--- src/rtl/mem_access_unit.sv ---
// mem_access_unit: load/store unit for port B of the dual-port main memory.
// Converts one byte/half/word request at any byte address into word-aligned
// memory beats with byte enables, lane-shifts store data and extracts plus
// sign/zero-extends load data from the 1-cycle-latency RAM.
// Optional feature macro: MEM_ACCESS_SPLIT_EN
//   defined   -> word-crossing accesses are split into two beats (ACC0, ACC1)
//   undefined -> word-crossing accesses are rejected with rsp_err
module mem_access_unit #(
  parameter int MEM_SIZE = 8192,
  localparam int ADDR_W = $clog2(MEM_SIZE)
) (
  input  logic              clk,
  input  logic              rst_n,
  input  logic              req_valid,
  output logic              req_ready,
  input  logic              req_we,
  input  logic [1:0]        req_size,
  input  logic              req_unsigned,
  input  logic [ADDR_W-1:0] req_addr,
  input  logic [31:0]       req_wdata,
  output logic              rsp_valid,
  output logic [31:0]       rsp_rdata,
  output logic              rsp_err,
  output logic [ADDR_W-1:0] mem_addr,
  output logic [31:0]       mem_wdata,
  output logic [3:0]        mem_data_en,
  output logic              mem_we,
  input  logic [31:0]       mem_rdata
);

`ifdef MEM_ACCESS_SPLIT_EN
  localparam logic SPLIT_EN = 1'b1;
`else
  localparam logic SPLIT_EN = 1'b0;
`endif

  localparam logic [ADDR_W-1:0] WORD_STEP = ADDR_W'(4);

  typedef enum logic [2:0] {S_IDLE, S_ACC0, S_ACC1, S_RSP, S_ERR} state_t;

  // Byte mask of an access before it is moved to its lane.
  function automatic logic [3:0] size_mask(input logic [1:0] size);
    case (size)
      2'd0:    return 4'b0001;
      2'd1:    return 4'b0011;
      2'd2:    return 4'b1111;
      default: return 4'b0000;
    endcase
  endfunction

  // Byte enables across the two words an access may touch.
  function automatic logic [7:0] lane_en(input logic [1:0] size, input logic [1:0] off);
    return {4'b0000, size_mask(size)} << off;
  endfunction

  // Store data moved into lane position across two words.
  function automatic logic [63:0] lane_data(input logic [31:0] d, input logic [1:0] off);
    return {32'h0000_0000, d} << {off, 3'b000};
  endfunction

  state_t              state_q, state_d;
  logic                we_q, uns_q, split_q;
  logic [1:0]          size_q, off_q;
  logic [31:0]         wdata_q, lo_q;
  logic [ADDR_W-1:0]   mem_addr_q, mem_addr_d;
  logic [31:0]         mem_wdata_q, mem_wdata_d;
  logic [3:0]          mem_en_q, mem_en_d;
  logic                mem_we_q, mem_we_d;
  logic                accept_s, cross_s;
  logic [63:0]         rd64_s;
  logic [31:0]         rd_s, ext_s;

  assign accept_s = req_valid && (state_q == S_IDLE);
  assign cross_s  = ((req_size == 2'd2) && (req_addr[1:0] != 2'd0)) ||
                    ((req_size == 2'd1) && (req_addr[1:0] == 2'd3));

  // Next-state logic: accept in IDLE, one or two beats, then a response cycle.
  always_comb begin
    state_d = state_q;
    case (state_q)
      S_IDLE: begin
        if (req_valid) begin
          if ((req_size == 2'd3) || (cross_s && !SPLIT_EN)) state_d = S_ERR;
          else                                              state_d = S_ACC0;
        end else begin
          state_d = S_IDLE;
        end
      end
      S_ACC0:  state_d = split_q ? S_ACC1 : S_RSP;
      S_ACC1:  state_d = S_RSP;
      S_RSP:   state_d = S_IDLE;
      S_ERR:   state_d = S_IDLE;
      default: state_d = S_IDLE;
    endcase
  end

  // Memory port next values: first beat loaded on accept, second beat after ACC0.
  always_comb begin
    mem_addr_d  = mem_addr_q;
    mem_wdata_d = mem_wdata_q;
    mem_en_d    = 4'b0000;
    mem_we_d    = 1'b0;
    if (accept_s && (state_d == S_ACC0)) begin
      mem_addr_d  = {req_addr[ADDR_W-1:2], 2'b00};
      mem_en_d    = lane_en(req_size, req_addr[1:0])[3:0];
      mem_wdata_d = lane_data(req_wdata, req_addr[1:0])[31:0];
      mem_we_d    = req_we;
    end else if ((state_q == S_ACC0) && split_q) begin
      mem_addr_d  = mem_addr_q + WORD_STEP;  // wraps modulo MEM_SIZE
      mem_en_d    = lane_en(size_q, off_q)[7:4];
      mem_wdata_d = lane_data(wdata_q, off_q)[63:32];
      mem_we_d    = we_q;
    end else begin
      mem_en_d    = 4'b0000;
      mem_we_d    = 1'b0;
    end
  end

  // Load data: combine the captured low word with live RAM data, align, extend.
  always_comb begin
    if (split_q) rd64_s = {mem_rdata, lo_q};
    else         rd64_s = {32'h0000_0000, mem_rdata};
    rd_s = rd64_s[{off_q, 3'b000} +: 32];
    case (size_q)
      2'd0:    ext_s = uns_q ? {24'h00_0000, rd_s[7:0]}  : {{24{rd_s[7]}}, rd_s[7:0]};
      2'd1:    ext_s = uns_q ? {16'h0000, rd_s[15:0]}    : {{16{rd_s[15]}}, rd_s[15:0]};
      default: ext_s = rd_s;
    endcase
  end

  // State and memory-port registers.
  always_ff @(posedge clk or negedge rst_n) begin
    if (!rst_n) begin
      state_q     <= S_IDLE;
      mem_addr_q  <= '0;
      mem_wdata_q <= 32'h0000_0000;
      mem_en_q    <= 4'b0000;
      mem_we_q    <= 1'b0;
    end else begin
      state_q     <= state_d;
      mem_addr_q  <= mem_addr_d;
      mem_wdata_q <= mem_wdata_d;
      mem_en_q    <= mem_en_d;
      mem_we_q    <= mem_we_d;
    end
  end

  // Request capture on accept; low read word captured during the second beat.
  always_ff @(posedge clk or negedge rst_n) begin
    if (!rst_n) begin
      we_q    <= 1'b0;
      uns_q   <= 1'b0;
      split_q <= 1'b0;
      size_q  <= 2'd0;
      off_q   <= 2'd0;
      wdata_q <= 32'h0000_0000;
      lo_q    <= 32'h0000_0000;
    end else begin
      if (accept_s) begin
        we_q    <= req_we;
        uns_q   <= req_unsigned;
        split_q <= cross_s && SPLIT_EN;
        size_q  <= req_size;
        off_q   <= req_addr[1:0];
        wdata_q <= req_wdata;
      end
      if (state_q == S_ACC1) lo_q <= mem_rdata;
    end
  end

  assign req_ready   = (state_q == S_IDLE);
  assign rsp_valid   = (state_q == S_RSP) || (state_q == S_ERR);
  assign rsp_err     = (state_q == S_ERR);
  assign rsp_rdata   = ((state_q == S_RSP) && !we_q) ? ext_s : 32'h0000_0000;
  assign mem_addr    = mem_addr_q;
  assign mem_wdata   = mem_wdata_q;
  assign mem_data_en = mem_en_q;
  assign mem_we      = mem_we_q;

endmodule

--- config.mk ---
export PLATFORM = asap7
export DESIGN_NAME = mem_access_unit
export DESIGN_NICKNAME = d
export VERILOG_FILES = /design/src/rtl/mem_access_unit.sv
export SDC_FILE = /design/constraint.sdc
export NUM_CORES = 1
export LEC_CHECK = 0
export BUFFER_PORTS_ARGS = -buffer_cell BUFx2_ASAP7_75t_R
export CAP_MARGIN = 20
export CORE_ASPECT_RATIO = 1.2
export CORE_MARGIN = 1
export CORE_UTILIZATION = 35
export CORNER = WC
export DETAILED_ROUTE_END_ITERATION = 8
export GPL_ROUTABILITY_DRIVEN = 1
export GPL_TIMING_DRIVEN = 0
export SETUP_SLACK_MARGIN = 20.0
export SLEW_MARGIN = 20
export SYNTH_ARGS = -nofsm -noshare
export SYNTH_HDL_FRONTEND = slang
export SYNTH_SLANG_ARGS = --single-unit
--- constraint.sdc ---
# times in ps, capacitances in fF
create_clock -name clk -period 360 [get_ports clk]
set_input_delay 18 -clock clk [delete_from_list [all_inputs] [get_ports clk]]
set_output_delay 18 -clock clk [all_outputs]
set_load 2 [all_outputs]
=== After elaboration in Yosys (flattened, before gate mapping) ===
Index checks and enable logic that the tools add are counted.

* Word-level logic and storage cells: 49
* Input bits: 84
* Register bits after elaboration: 59
* Memory bits (writable): 0
* ROM bits: 0
* Bits in latches: 0
* Output and inout port bits: 85
* Memories kept: 0

* Muxes and demuxes: 13
* Reductions and logical operators: 14
* Equal/unequal tests: 10
* Add/subtract/negate cells: 0
* Bitwise gates (word level): 0
* Shift operators: 3
* Multipliers: 0
* Div/mod/pow operators: 0
* $lt $le $gt $ge: 0

{| class="wikitable"
|+ Operator list
! operator !! count
|-
| $mux 32 || 4
|-
| $pmux 32 s2 || 1
|-
| $shiftx 64x6->32 || 1
|-
| $shl 32x5->32 || 1
|-
| $mux 13 || 1
|-
| $pmux 4 s3 || 1
|-
| $mux 4 || 2
|-
| $eq 2x2->1 const B || 3
|-
| $eq 3x1->1 const B || 2
|-
| $eq 3x2->1 const B || 2
|-
| $mux 3 || 2
|-
| $pmux 3 s2 || 1
|-
| $logic_and 1x1->1 || 5
|-
| $eq 2x1->1 const B || 2
|-
| $logic_not 2->1 || 2
|-
| $shl 4x2->4 || 1
|-
| $eq 3x3->1 const B || 1
|-
| $logic_not 3->1 || 1
|-
| $logic_or 1x1->1 || 3
|-
| $reduce_bool 2->1 || 1
|-
| $reduce_or 2->1 || 1
|-
| $logic_not 1->1 || 1
|-
| $mux 1 || 1
|}

=== Depth between registers and ports, before layout ===
Gate-level depths: netlist (run 1).

* Depth in word-level cells: 12
* Depth in mapped cells: 8
* Depth with buffers taken out: 5

=== Least setup slack after synthesis (run 1) ===
Ideal clock, no wire load.

* Kind: register -> output
* Start: reg off_q[0]
* End: out rsp_rdata[21]
* Cell stages (with the launch flop): 9
* Setup slack: -53.0 ps
* Arrival time: 395.0 ps
* Cells stage by stage: DFFASRHQNx1 BUFx6f AND2x4 AO21x1 OR3x1 OA211x2 BUFx6f BUFx12f AO21x2

* Longest elaborated chain between the ends: 4

{| class="wikitable"
|+ RTL lines
! what !! RTL line !! source
|-
| from (decl) || 63 || <nowiki>logic [1:0] size_q, off_q;</nowiki>
|-
| from (signal assigned) || 164 || <nowiki>off_q <= req_addr[1:0];</nowiki>
|-
| $shiftx 64x6->32 * || 123 || <nowiki>rd_s = rd64_s[{off_q, 3'b000} +: 32];</nowiki>
|-
| $mux 32 (on tied branches) || 126, 125 ||
|-
| $pmux 32 s2 * || 124 || <nowiki>case (size_q)</nowiki>
|-
| $mux 32 * || 174 || <nowiki>assign rsp_rdata = ((state_q == S_RSP) && !we_q) ? ext_s : 32'h0000_0000;</nowiki>
|-
| to (decl) || 22 || <nowiki>output logic [31:0] rsp_rdata,</nowiki>
|}

Every way passes the cells marked *; elsewhere a longest branch is shown, timed or not.

=== Final worst setup path (run 1) ===
* Start: reg off_q[0]
* End: out rsp_rdata[24]

The elaborated chain is that of the path after synthesis.

==> impl_metrics.csv, run 1 <==
group,metric,value,unit
power,pwr-share-clk,12.5,%
sta,maxSlewHeadroom,67.64,%
die,dieArea,217.5,sq um
global_routing,grt_max_degree,23,
place,dp_hpwl,1.307,mm
global_routing,grt_pass1_wl,2.689,mm
power,pwr-share-comb,62.5,%
routing,vias,5477,
worst_hold_path,hold_end,"mem_addr[3]$_DFFE_PN0P_",
worst_hold_path,holdPathStages,4,
setup_path,r2r_end,"mem_wdata[22]$_DFFE_PN0P_",
flow_run,drv_cap,0,
synth,synth_seq_area_share,38.02,%
routing,avgRoutedWirePerCell,1.949,microns
die,core,159.1,sq um
synth,syn-instance-count,460,
die,num_rows,51,
synth,synthAdderAreaFrac,0,%
synth,synthXorXnorAreaFrac,0.2822,%
sta,slew_violations,0,
synth,synth.area.top_cells,"DFFASRHQNx1, AO21x1, AND2x2",
clock_network,numCtsBuffers,9,
power,power_density,10920,nW/um^2
global_routing,track_usage,9.887,%
sta,rsz0062_at_grt,"true",
layout,most-common-layout-cells,"BUFx2, AO21x1, AND2x2",
place,place_congestion,0.5643,
sta,final-setup-viol-count,83,
worst_hold_path,min-delay-start,"req_addr[3]",
power,p_leak,1.279,uW
die,ios,169,
synth,synth_comb_area_leader,"compound AO/OA/AOI/OAI gates",
synth,synth-seq-cells,57,
sta,post-route-min-period,535.8,ps
routing,firstDrtPassIters,4,
synth,synth.distinct_cells,27,
synth,yosys.area_share.simple,21.24,%
global_routing,grt_pass1_vias,5449,
layout,nets,877,
clock_network,htreeDepth,3,
clock_network,clk_latency,90,ps
layout,final_util,56.27,%
clock_network,path_clk_slew,32,ps
setup_path,worstPathArrival,518,ps
layout,drive_gt1_share,62.03,%
setup_path,cp-end-kind,"primary output",
power,seqPwrFrac,25.0,%
sta,worstMarginPinSlew,103.5,ps
place,io_buffer_count,164,
routing,drc_errors,0,
synth,syn_avg_cell_area,0.1236,sq um
setup_path,path_max_fanout,10,
setup_path,r2r_start,"state_q[1]$_DFF_PN0_",
clock_network,cts_tree,"built",
power,internal-power,629.3,uW
synth,yosys_warnings,1,
clock_network,clk_path_buf_depth,2,
die,fp.dieH,15.96,microns
power,vdd_ir_drop_max,2.904,mV
routing,ant_nets,0,
layout,syn_to_final_growth,57.54,%
clock_network,root_buffer,"BUFx4",
sta,max_freq,1866,MHz
setup_path,critical_path_class,"flop to primary output",
setup_path,required,342,ps
synth,yosysTopAreaCell,"DFFASRHQNx1",
place,place_area,75.50,sq um
layout,layout_commonest_cell,"BUFx2",
layout,postLayoutCellArea,89.54,sq um
sta,finalHoldViolations,0,
clock_network,clock_sinks,57,
outcome,status,"complete, but fails checks",
setup_path,reg2reg_depth,7,
die,die_w,13.63,microns
sta,period_share,148.8,%
die,start_util,35.72,%
power,power_switching_share,35.50,%
routing,drt_wl_total,1.754,mm
outcome,violations,"negative setup slack",
sta,tns,-6934,ps
synth,syn_area,56.83,sq um
routing,drt_iter0_drc,69,
layout,antennaDiodeCount,0,
synth,yosysTopAreaCellShare,38.02,%
sta,setup_ws,-175.8,ps
sta,skew,5.689,ps
power,p_sw,347.1,uW
synth,synth-compound-area-share,29.76,%
routing,via_per_inst,6.086,
worst_hold_path,hp-class,"input pin to flop",
setup_path,reg2reg_slack,-59,ps
global_routing,grt-ovfl-total,0,
setup_path,start_kind,"flop",
through the flow:
stage	setup WS, ps	instances	hold WS, ps	power, uW
floorplan	-51.97	517	-10.25	608.8
global placement	-111.6	783	49.33	747.9
detailed placement	-112.4	785	31.44	752.5
CTS	-176.4	886	0.006120	960.1
global route	-190.0	900	-0.3228	1017
finish	-175.8	900	5.290	977.6
registers in the layout, summed over array words and instances, names as in the netlist:
register and cells:
state_q 3, mem_wdata 32, size_q 2, mem_data_en 4, we_q 1, off_q 2, mem_we 1, mem_addr 11
uns_q 1
synth_stat cells:
cell type	n
BUFx12f	1
DFFASRHQNx1	57
AO21x2	10
OA211x2	20
AO221x1	8
AO22x1	23
NAND2x1	4
AND3x1	12
OR3x1	4
TIEHIx1	1
BUFx3	1
AOI21x1	1
AO21x1	95
OA21x2	7
NOR2x1	7
BUFx2	39
INVx1	56
AND2x4	3
INVx2	1
XOR2x2	1
AND2x2	85
TIELOx1	1
AO211x2	1
AND4x1	2
OR2x2	17
BUFx6f	2
NAND2x2	1
metal layers:
layer	track usage, %	routed length [microns]
M5	3.560	97
M7	0	0
M3	21.63	886
M6	0	0
M4	3.591	186
M2	19.19	582
cell type report:
class	instances	area, sq um
repair buffers	267	22.89
inverters	57	2.552
plain buffers	41	4.432
fillers	876	69.59
tie cells	59	2.581
clock inverters	3	0.2624
well taps	102	2.974
clock buffers	13	1.545
flip-flops and latches	57	21.61
multi-input cells	301	30.69
power by group through the flow:
stage	logic, uW	registers, uW	clock network, uW
6_report	611	245	122
5_1_grt	641	248	128
4_1_cts	593	244	123
3_5_place_dp	504	249	0
3_3_place_gp	500	248	0
2_1_floorplan	364	245	0
cell families (layout without fill, tap and decap cells):
logic type,after synthesis,in the layout
buffers and inverters,100,381
XOR/XNOR,1,1
other,2,59
flip-flops,57,57
AND/OR/NAND/NOR,135,135
AO/OA/AOI/OAI,165,165
worst max-delay path by stage:
stage          depth (start not counted)       endpoint            startpoint  slack (ps)
2_1_floorplan                          8  rsp_rdata[21]  off_q[0]$_DFFE_PN0P_         -52
3_3_place_gp                           8  rsp_rdata[21]  off_q[1]$_DFFE_PN0P_        -112
3_5_place_dp                           8  rsp_rdata[21]  off_q[1]$_DFFE_PN0P_        -112
4_1_cts                                9  rsp_rdata[22]  off_q[0]$_DFFE_PN0P_        -176
5_1_grt                                8  rsp_rdata[24]  state_q[1]$_DFF_PN0_        -190
6_report                               9  rsp_rdata[24]  off_q[0]$_DFFE_PN0P_        -176
critical path, cell delays in order, from the launching register on:
cell and delay, ps:
DFFASRHQNx1 95, BUFx6f 39, AND2x4 29, AO21x1 32
OA211x2 47, OA211x2 56, BUFx6f 31, BUFx12f 28
AO21x2 41, BUFx6f 27
repair_timing:
item                       in CTS  in global routing
gates resized for setup       117                 29
pin swaps                      13                 12
hold buffers                   55                  7
gates cloned                    5                  1
setup endpoints to repair      81                 91
setup buffers                  27                  8
hold endpoints to repair       99                  7
Power figures use the tool's default switching activity.
==> run 2, diff against run 1 <==
- BUFFER_PORTS_ARGS: -buffer_cell BUFx2_ASAP7_75t_R -> not set
- DONT_BUFFER_PORTS: not set -> 1
==> impl_metrics.csv, run 2 (synthesis gave the netlist of run 1 again) <==
group,metric,value,unit
outcome,status,"complete, but fails checks",
outcome,violations,"negative setup slack",
sta,finalHoldViolations,0,
die,ios,169,
sta,skew,5.494,ps
worst_hold_path,hold_end,"mem_wdata[24]$_DFFE_PN0P_",
clock_network,cts_tree,"built",
place,place_ws,-86.69,ps
setup_path,required,342,ps
routing,drt_wl_total,1.754,mm
clock_network,htreeDepth,3,
clock_network,path_clk_slew,30,ps
flow_run,drv_cap,0,
sta,setup_ws,-155.6,ps
global_routing,grt_max_degree,58,
routing,via_per_inst,6.470,
routing,ant_nets,0,
clock_network,root_buffer,"BUFx4",
routing,vias,5008,
setup_path,cp_common_cell,"BUFx6f",
global_routing,grt_pass1_vias,4860,
setup_path,reg2reg_slack,-65,ps
sta,post-route-min-period,515.6,ps
layout,postLayoutCellArea,77.99,sq um
setup_path,worstPathArrival,498,ps
layout,largest_reg_flops,32,
global_routing,grt-ovfl-total,0,
die,fp.dieH,15.96,microns
layout,layout_commonest_cell,"BUFx2",
setup_path,r2r_start,"state_q[2]$_DFF_PN0_",
layout,most-common-layout-cells,"BUFx2, AO21x1, AND2x2",
power,total_power,868.0,uW
setup_path,r2r_end,"mem_wdata[17]$_DFFE_PN0P_",
global_routing,grt_pass1_wl,2.504,mm
sta,worstMarginPinSlew,118.9,ps
layout,syn_to_final_growth,37.22,%
sta,final-setup-viol-count,80,
power,power_density,11130,nW/um^2
routing,drt_iter0_drc,107,
die,dieArea,217.5,sq um
setup_path,slowest_stage,"DFFASRHQNx1",
setup_path,start_kind,"flop",
layout,nets,751,
global_routing,track_usage,9.408,%
routing,drc_errors,0,
die,die_w,13.63,microns
sta,slew_violations,0,
setup_path,critPathLaunch,"off_q[0]$_DFFE_PN0P_",
setup_path,critical_path_class,"flop to primary output",
die,core,159.1,sq um
power,vdd_ir_drop_max,2.364,mV
layout,antennaDiodeCount,0,
routing,avgRoutedWirePerCell,2.266,microns
clock_network,clk_latency,90,ps
power,p_leak,0.9781,uW
setup_path,path_max_fanout,10,
setup_path,cp-end-kind,"primary output",
sta,rsz0062_at_grt,"true",
setup_path,reg2reg_depth,7,
place,place_area,63.00,sq um
place,place_congestion,0.5882,
clock_network,numCtsBuffers,9,
routing,firstDrtPassIters,4,
sta,maxSlewHeadroom,62.84,%
layout,drive_gt1_share,54.91,%
place,io_buffer_count,0,
worst_hold_path,holdPathStages,3,
setup_path,path_cells,"BUFx6f -> AND2x4 -> AO21x1 -> OR3x1 -> OA211x2 -> BUFx6f -> BUFx12f -> AO21x2",
sta,max_freq,1940,MHz
clock_network,clock_sinks,57,
place,dp_hpwl,1.230,mm
die,num_rows,51,
clock_network,clk_path_buf_depth,2,
die,start_util,35.72,%
sta,period_share,143.2,%
setup_path,critical_path.max_stage_delay,95,ps
worst_hold_path,min-delay-start,"req_wdata[16]",
worst_hold_path,hp-class,"input pin to flop",
run 2: cell count changes in the layout (fill, tap and decap cells not counted), sizes merged:
| cell | previous run | this run |
|---|---|---|
| BUF | 321 | 195 |
run 2: metal layers:
metal | GRT usage [%] | vias up | share of wire, % | wire length, microns
M3 | 20.62 | 402 | 50 | 878
M1 | - | 1881 | - | -
M4 | 4.751 | 91 | 14 | 238
M6 | 0 | 0 | 0 | 0
M7 | 0 | - | 0 | 0
M2 | 16.99 | 2634 | 31 | 539
M5 | 3.386 | 0 | 5.5 | 97
run 2: worst max-delay path: cells and delay by family, from the launching register on:
kind | cells | cell delay (ps)
AO/OA/AOI/OAI | 3 | 139
AND/OR/NAND/NOR | 2 | 69
buffers and inverters | 3 | 101
flip-flops | 1 | 95
run 2: final cells by class:
type,count,area [sq um]
Tie cell,59,2.581
Clock buffer,13,1.545
Inverter,57,2.537
Sequential cell,57,21.61
Clock inverter,3,0.2624
Fill cell,826,81.14
Multi-Input combinational cell,301,30.72
Timing Repair Buffer,140,11.23
Tap cell,102,2.974
Buffer,42,4.534
run 2: worst max path at each step:
stage,endpoint,slack [ps],cells past startpoint
floorplan,rsp_rdata[21],-52,8
global placement,rsp_rdata[21],-86,7
detailed placement,rsp_rdata[22],-87,7
CTS,rsp_rdata[22],-156,8
global route,rsp_rdata[22],-171,8
finish,rsp_rdata[22],-156,8
run 2: power breakdown:
part	total, uW	internal, uW	switching, uW
logic	502	262	240
registers	243	219	23.8
clock network	123	64.2	58.3
total	868	545	322
run 2: what timing repair did:
item,CTS,global route
setup endpoints to repair,80,84
hold buffers,97,12
gates cloned,1,5
setup buffers,14,12
endpoints found under the hold margin,103,12
pin swaps,2,10
run 2: stage by stage:
stage          util (%)  std cells  hold slack (ps)  setup TNS, ps
6_report          49.01        774            2.475          -6233
4_1_cts           46.50        747           0.5997          -6210
2_1_floorplan         -        517           -10.25         -955.2
3_5_place_dp      39.59        619           -8.106          -3056
3_3_place_gp      39.59        619           -8.446          -2795
5_1_grt           49.01        774           0.1028          -7148
==> run 3, diff against run 2 <==
- RECOVER_POWER: not set -> 25
==> impl_metrics.csv, run 3 (synthesis gave the netlist of run 1 again) <==
group,metric,value,unit
setup_path,r2r_start,"state_q[2]$_DFF_PN0_",
sta,rsz0062_at_grt,"true",
routing,wl_m2,539,microns
setup_path,critical_path_class,"flop to primary output",
clock_network,cts_tree,"built",
layout,most-common-layout-cells,"BUFx2, AO21x1, AND2x2",
place,place_congestion,0.5882,
layout,drive_gt1_share,54.91,%
sta,final-setup-viol-count,80,
power,total_power,867.7,uW
global_routing,grt_pass1_vias,4860,
sta,period_share,143.2,%
setup_path,critPathLaunch,"off_q[0]$_DFFE_PN0P_",
global_routing,grt_pass1_wl,2.504,mm
outcome,violations,"max-slew violations, negative setup slack",
layout,syn_to_final_growth,36.92,%
worst_hold_path,min-delay-start,"req_wdata[16]",
place,dp_hpwl,1.230,mm
setup_path,worstPathArrival,498,ps
setup_path,path_cells,"BUFx6f -> AND2x4 -> AO21x1 -> OR3x1 -> OA211x2 -> BUFx6f -> BUFx12f -> AO21x2",
die,core,159.1,sq um
die,start_util,35.72,%
layout,layout_commonest_cell,"BUFx2",
setup_path,critical_path.max_stage_delay,95,ps
sta,setup_ws,-155.6,ps
layout,fill_cells,827,
routing,via_per_inst,6.470,
routing,drt_iter0_drc,107,
setup_path,cp_common_cell,"BUFx6f",
setup_path,path_max_fanout,10,
layout,nets,751,
routing,top_layer_used,"M5",
layout,antennaDiodeCount,0,
routing,firstDrtPassIters,4,
setup_path,cp-end-kind,"primary output",
layout,multi_input_comb_area,30.72,sq um
routing,ant_nets,0,
layout,final_util,48.90,%
setup_path,required,342,ps
sta,maxSlewHeadroom,-21.84,%
sta,post-route-min-period,515.6,ps
routing,vias,5008,
power,p_leak,0.9741,uW
worst_hold_path,hp-class,"input pin to flop",
place,io_buffer_count,0,
place,place_ws,-86.69,ps
clock_network,clock_sinks,57,
setup_path,start_kind,"flop",
outcome,status,"complete, but fails checks",
die,fp.dieH,15.96,microns
layout,largest_reg_flops,32,
sta,slew_violations,58,
power,vdd_ir_drop_max,2.365,mV
clock_network,htreeDepth,3,
sta,skew,5.494,ps
die,num_rows,51,
clock_network,path_clk_slew,30,ps
layout,seqCellArea,21.61,sq um
routing,wl_m3,878,microns
routing,drc_errors,0,
clock_network,clk_latency,90,ps
sta,max_freq,1940,MHz
die,die_w,13.63,microns
global_routing,grt_max_degree,58,
routing,drt_wl_total,1.754,mm
power,power_density,11150,nW/um^2
sta,worstMarginPinSlew,389.9,ps
routing,avgRoutedWirePerCell,2.266,microns
sta,finalHoldViolations,0,
global_routing,grt-ovfl-total,0,
global_routing,track_usage,9.408,%
clock_network,numCtsBuffers,9,
die,dieArea,217.5,sq um
flow_run,drv_cap,0,
routing,dr_wl_m4,238,microns
clock_network,clk_path_buf_depth,2,
setup_path,slowest_stage,"DFFASRHQNx1",
clock_network,root_buffer,"BUFx4",
die,ios,169,
## run 3: layout make-up
type | count | share of cell area (%)
timing repair buffer | 140 | 14.20
sequential | 57 | 27.77
tap | 102 | 3.822
inverter | 57 | 3.260
buffer | 42 | 5.827
clock inverter | 3 | 0.3373
tie | 59 | 3.316
clock buffer | 13 | 1.986
multi-input combinational | 301 | 39.48
## run 3: report_power, final
group	switching [uW]	internal (uW)	total [uW]
clock network	58.3	64.2	123
registers	23.8	220	244
logic	239	261	501
## run 3: worst max-delay path, delay by kind of cell, from the launching register on
family,cells,cell delay (ps)
flops,1,95
simple gates,2,69
buf+inv,3,101
compound gates,3,139
## run 3: what timing repair did
action	CTS	global route
endpoints found under the setup margin	80	84
pin swaps	2	10
cloned	1	5
hold buffers	97	12
endpoints found under the hold margin	103	12
setup buffers	14	12
## run 3: per-layer routing
| metal | up-vias | global-route usage (%) |
|---|---|---|
| M7 | - | 0 |
| M6 | 0 | 0 |
| M5 | 0 | 3.386 |
| M4 | 91 | 4.751 |
| M3 | 402 | 20.62 |
| M2 | 2634 | 16.99 |
| M1 | 1881 | - |
## run 3: final timing paths
| check | endpoint | slack (ps) | cells past startpoint |
|---|---|---|---|
| worst max-delay path | rsp_rdata[22] | -156 | 8 |
| worst max register to register | mem_wdata[17]$_DFFE_PN0P_ | -65 | 7 |
| max in group asynchronous | mem_wdata[11]$_DFFE_PN0P_ | 190 | 4 |
| worst min-delay path | mem_wdata[24]$_DFFE_PN0P_ | 2 | 3 |
| min in group asynchronous | mem_addr[11]$_DFFE_PN0P_ | 87 | 4 |
| worst min register to register | we_q$_DFFE_PN0P_ | 115 | 2 |
## run 3: stage by stage
step	hold slack [ps]	cells	cell area, sq um	setup TNS (ps)
floorplan	-10.25	517	60.03	-955.2
global placement	-8.446	619	63.00	-2795
detailed placement	-8.106	619	63.00	-3056
CTS	0.5997	747	73.99	-6210
global route	0.1028	774	77.81	-7148
finish	2.475	774	77.81	-6233
